### src/rtl/lif_pkg.sv
// Shared types and defaults for the LIF neuron scheduler.
// Holds datapath width, reset threshold, index width helper and FSM states.
package lif_pkg;

  localparam int W              = 8;
  localparam int THRESH_DEFAULT = 40;

  function automatic int idx_w(input int n);
    return (n > 1) ? $clog2(n) : 1;
  endfunction

  typedef enum logic [1:0] {
    IDLE,
    SWEEP,
    FLUSH
  } fsm_e;

endpackage

### src/rtl/lif_update.sv
// Shared LIF arithmetic: threshold test plus leak-and-integrate step.
// Ports: state/current/threshold in; spike flag and wrapped next_state out.
module lif_update #(
  parameter int W = lif_pkg::W
) (
  input  logic [W-1:0] state,
  input  logic [W-1:0] current,
  input  logic [W-1:0] threshold,
  output logic         spike,
  output logic [W-1:0] next_state
);

  logic [W-1:0] leak;

  assign spike      = (state >= threshold);
  assign leak       = spike ? '0 : (state >> 1);
  // Sum wraps at W bits; no saturation.
  assign next_state = current + leak;

endmodule

### src/rtl/lif_scheduler.sv
// Time-multiplexed LIF scheduler: sweeps N_NEURONS through one lif_update.
// Ports: clk/rst_n, step_start, current/threshold writes, spike stream, status.
module lif_scheduler
  import lif_pkg::*;
#(
  parameter int N_NEURONS      = 8,
  parameter int W              = lif_pkg::W,
  parameter int THRESH_DEFAULT = lif_pkg::THRESH_DEFAULT,
  localparam int IW            = idx_w(N_NEURONS),
  localparam int CW            = IW + 1
) (
  input  logic          clk,
  input  logic          rst_n,
  input  logic          step_start,
  input  logic          cur_we,
  input  logic [IW-1:0] cur_addr,
  input  logic [W-1:0]  cur_data,
  input  logic          thr_we,
  input  logic [W-1:0]  thr_data,
  output logic          spk_valid,
  input  logic          spk_ready,
  output logic [IW-1:0] spk_id,
  output logic          busy,
  output logic          step_done,
  output logic [CW-1:0] spk_count
);

  fsm_e          fsm_q;
  fsm_e          fsm_d;
  logic [IW-1:0] idx_q;
  logic [W-1:0]  st_q  [N_NEURONS];
  logic [W-1:0]  cur_q [N_NEURONS];
  logic [W-1:0]  thr_q;
  logic [CW-1:0] cnt_q;

  logic          upd_spike;
  logic [W-1:0]  upd_next;
  logic          in_idle;
  logic          in_sweep;
  logic          out_free;
  logic          stall;
  logic          advance;
  logic          load;
  logic          last;

  lif_update #(.W(W)) u_update (
    .state      (st_q[idx_q]),
    .current    (cur_q[idx_q]),
    .threshold  (thr_q),
    .spike      (upd_spike),
    .next_state (upd_next)
  );

  assign in_idle  = (fsm_q == IDLE);
  assign in_sweep = (fsm_q == SWEEP);
  // Output register can take a new event this cycle.
  assign out_free = !spk_valid || spk_ready;
  // Only a spiking neuron needs the output register.
  assign stall    = in_sweep && upd_spike && !out_free;
  assign advance  = in_sweep && !stall;
  assign load     = advance && upd_spike;
  assign last     = (idx_q == IW'(N_NEURONS - 1));

  always_ff @(posedge clk) begin
    if (!rst_n) begin
      fsm_q <= IDLE;
    end else begin
      fsm_q <= fsm_d;
    end
  end

  always_comb begin
    fsm_d = fsm_q;
    unique case (fsm_q)
      IDLE:    if (step_start)       fsm_d = SWEEP;
      SWEEP:   if (advance && last)  fsm_d = FLUSH;
      FLUSH:   if (out_free)         fsm_d = IDLE;
      default:                       fsm_d = IDLE;
    endcase
  end

  always_comb begin
    busy      = 1'b0;
    step_done = 1'b0;
    unique case (1'b1)
      (fsm_q == SWEEP): busy = 1'b1;
      (fsm_q == FLUSH): begin
        busy      = 1'b1;
        step_done = out_free;
      end
      default: ;
    endcase
  end

  always_ff @(posedge clk) begin
    if (!rst_n) begin
      idx_q     <= '0;
      thr_q     <= W'(THRESH_DEFAULT);
      cnt_q     <= '0;
      spk_count <= '0;
      spk_valid <= 1'b0;
      spk_id    <= '0;
      for (int i = 0; i < N_NEURONS; i++) begin
        st_q[i]  <= '0;
        cur_q[i] <= '0;
      end
    end else begin
      // Host writes land before a same-cycle step_start is seen.
      if (in_idle) begin
        if (cur_we) cur_q[cur_addr] <= cur_data;
        if (thr_we) thr_q <= thr_data;
        if (step_start) begin
          idx_q <= '0;
          cnt_q <= '0;
        end
      end
      if (advance) begin
        st_q[idx_q]  <= upd_next;
        cur_q[idx_q] <= '0;
        idx_q        <= idx_q + IW'(1);
      end
      if (load) begin
        spk_valid <= 1'b1;
        spk_id    <= idx_q;
        cnt_q     <= cnt_q + CW'(1);
      end else if (spk_valid && spk_ready) begin
        spk_valid <= 1'b0;
      end
      if (step_done) spk_count <= cnt_q;
    end
  end

endmodule
### config.mk
export PLATFORM = ihp-sg13g2
export DESIGN_NAME = lif_scheduler
export DESIGN_NICKNAME = d
export VERILOG_FILES = /design/src/rtl/lif_pkg.sv /design/src/rtl/lif_update.sv /design/src/rtl/lif_scheduler.sv
export SDC_FILE = /design/constraint.sdc
export NUM_CORES = 1
export LEC_CHECK = 0
export BUFFER_PORTS_ARGS = -buffer_cell sg13g2_buf_2
export CORE_MARGIN = 20
export CORE_UTILIZATION = 53
export CTS_CLUSTER_DIAMETER = 150
export CTS_CLUSTER_SIZE = 5
export DETAILED_ROUTE_END_ITERATION = 8
export GPL_TIMING_DRIVEN = 0
export PLACE_DENSITY = 0.76
export SLEW_MARGIN = 25
export SYNTH_ARGS = -nofsm -noshare
export SYNTH_HDL_FRONTEND = slang
export SYNTH_SLANG_ARGS = --single-unit
### constraint.sdc
create_clock -name clk -period 6.25 [get_ports clk]
set_input_delay 0.9375 -clock clk [delete_from_list [all_inputs] [get_ports clk]]
set_output_delay 0.9375 -clock clk [all_outputs]
set_load 0.005 [all_outputs]
==> impl_metrics.tcl <==
set metrics [dict create \
    final_nets 1117 \
    grt.overflow.total 0 \
    drt_iter0_markers 281 \
    slew_viol_final 0 \
    cts_setup_buffers 0 \
    relSlewSlack 0.6845 \
    cpPeakStageDelay_ns 0.38 \
    critPathLaunchType "flop" \
    antenna_found_initial 0 \
    via_count 6583 \
    rsz0062_at_grt "false" \
    netlist.area_leader.share 0.4903 \
    drv_fanout 1 \
    port_buffers 32 \
    grt_max_degree 17 \
    tightest_slew_ns 0.7911 \
    p_leak_nw 724.9 \
    worst_ep_required_time_ns 6.50 \
    die_x_um 211.5 \
    finalCriticalPeriod_ns 3.645 \
    routed_wl_mm 31.11 \
    synth_warnings 1 \
    syn_area_um2 15590 \
    critPathTopFamily "buffers and inverters" \
    arrival_ns 3.89 \
    path_class "reg2reg" \
    p_total_mw 2.619 \
    final_antenna_net_count 0 \
    synth_ff_type "dfrbpq_1" \
    cts.sinks 156 \
    cts_tree "done" \
    synth_cells 815 \
    cap_violations 0 \
    rows 44 \
    netlist_top_cells_count "dfrbpq_1 (156), nor2_1 (79), nand2_1 (73), a21o_1 (60), o21ai_1 (57)" \
    hold_buffers 0 \
    crit_slowest_cell "buf_1" \
    crit_fanout 8 \
    cts.htree.levels 5 \
    crit_path_end_kind "flop" \
    p_per_area_nw_per_um2 139.2 \
    yosys-top-cells-area "dfrbpq_1 (49%), mux4_1 (7.3%), mux2_1 (6.1%)" \
    timing.hold.ws_ns 0.2881 \
    ys_seq_area_frac 0.4903 \
    ioPinCount 35 \
    ctsRootBufferMaster "buf_8" \
    grt_pass1_vias 6769 \
    n_tap_cell 0 \
    path_buf_inv 8 \
    gp_congestion 0.4851 \
    grt_pass1_wl_mm 47.48 \
    drc 0 \
    fin_tns_setup_ns 0 \
    num-fill-cells 1365 \
    status "finished with violations" \
    core_um2 28420 \
    cts_buffers 49 \
    synth-seq-cells 156 \
    hold_path.class "reg2reg" \
    syn2layout_area_growth_pct 20.69 \
    postCtsResizedCells 0 \
    failed_checks "max-fanout violations" \
    final_util 0.6618 \
    viasPerCell 6.017 \
    yosys.area.top_type "dfrbpq_1" \
    start_util 0.5484 \
    synth.avg_cell_area_um2 19.12 \
    synth_cell_types 41 \
    hpwl_mm 23.44 \
    track_usage 0.09372 \
    critical_path.cell_chain "buf_16 -> buf_16 -> buf_1 -> buf_16 -> buf_1 -> buf_8 -> buf_1 -> mux4_1 -> mux2_1 -> a21oi_1 -> o21ai_1 -> a221oi_1 -> nor4_2 -> o21ai_1 -> and3_1 -> or2_1 -> buf_4 -> mux2_1" \
    peakVddDrop_v 0.002574 \
    die_area_um2 44730 \
    first_pass_iters 5 \
    antenna_cells 0 \
    fin_crit_sh 0.5832 \
    finClkSkew_ns 0.007183 \
    cts_buffer_depth 3 \
    clkTransAtPathRegs_ns 0.03 \
    max_freq_ghz 0.2743 \
    setup_viol 0 \
    wire_per_inst_um 28.44 \
    drive_above_1_share 0.1389 \
    synth_most_common_cell "dfrbpq_1" \
    hold_violations 0 \
    die_h_um 211.5 \
    clk_latency_ns 0.37 \
]
==> through the flow <==
| step | instance area [µm²] | setup slack (ns) | instances |
|---|---|---|---|
| after floorplan | 16710 | 4.062 | 970 |
| after detailed placement | 17280 | 2.644 | 1041 |
| after CTS | 18810 | 2.606 | 1094 |
| final | 18810 | 2.605 | 1094 |
| after global placement | 17000 | 3.774 | 1002 |
| after global routing | 18810 | 2.398 | 1094 |
==> worst min-delay path, stage by stage (launching register included) <==
cell	delay [ns]
dfrbpq_1	0.17
nand3_1	0.04
o21ai_1	0.04
==> worst paths after layout <==
check	slack [ns]	startpoint	endpoint	depth (start not counted)
setup reg to reg	2.60	flop	st_q[4][7]	18
setup / recovery	2.60	flop	st_q[4][7]	18
hold / removal	0.29	st_q[4][0]	st_q[4][0]	2
hold reg to reg	0.29	st_q[4][0]	st_q[4][0]	2
==> layer usage <==
layer	vias up	global-route usage	wire, µm
Metal2	3033	0.2329	16390
Metal5	-	0	54
Metal1	3375	-	-
Metal3	168	0.1478	13420
Metal4	7	0.004156	1247
==> sequential cells by signal, summed over array words and instances, names as in the netlist, 2 cells and up, named ones only <==
register	flops
fsm_q	2
thr_q	8
idx_q	3
cur_q	64
cnt_q	4
spk_id	3
st_q	64
spk_count	4
==> cell families after synthesis <==
| kind of cell | after synthesis | share of synthesized area |
|---|---|---|
| xor+xnor | 13 | 0.01211 |
| simple gates | 301 | 0.1654 |
| compound gates | 162 | 0.1111 |
| buf+inv | 96 | 0.08161 |
| mux | 86 | 0.1390 |
| other cells | 1 | 0.0004657 |
| flops | 156 | 0.4903 |
==> report_power, final <==
group	switching [mW]	total, mW	internal (mW)
combinational	0.0824	0.140	0.0576
sequential	0.00606	1.38	1.37
clock	0.339	1.10	0.760
total	0.428	2.62	2.19
==> cells in the final DEF, fill, tap and decap left out, types with 21 or more instances in the layout <==
cell type,synthesis,layout
and2_1,36,36
a21oi_1,35,35
inv_1,24,28
mux4_1,30,30
a21o_1,60,60
nand2_1,73,73
nand3_1,48,48
buf_4,21,21
buf_8,9,42
o21ai_1,57,57
mux2_1,52,52
nor2_1,79,79
dfrbpq_1,156,156
buf_1,23,62
buf_2,8,40
tiehi,1,156
buf_16,8,24
==> layout make-up <==
class                   instances  area, µm²  share of cell area
tie cells                     156       1132             0.06019
inverters                      27      152.4            0.008103
clock buffers                  49       1504             0.07997
plain buffers                  69       1119             0.05952
repair buffers                 71      573.4             0.03048
flip-flops and latches        156       7642              0.4063
clock inverters                 4      21.77            0.001158
multi-input cells             562       6664              0.3543
Note: power is estimated with default switching activity, not from simulation.
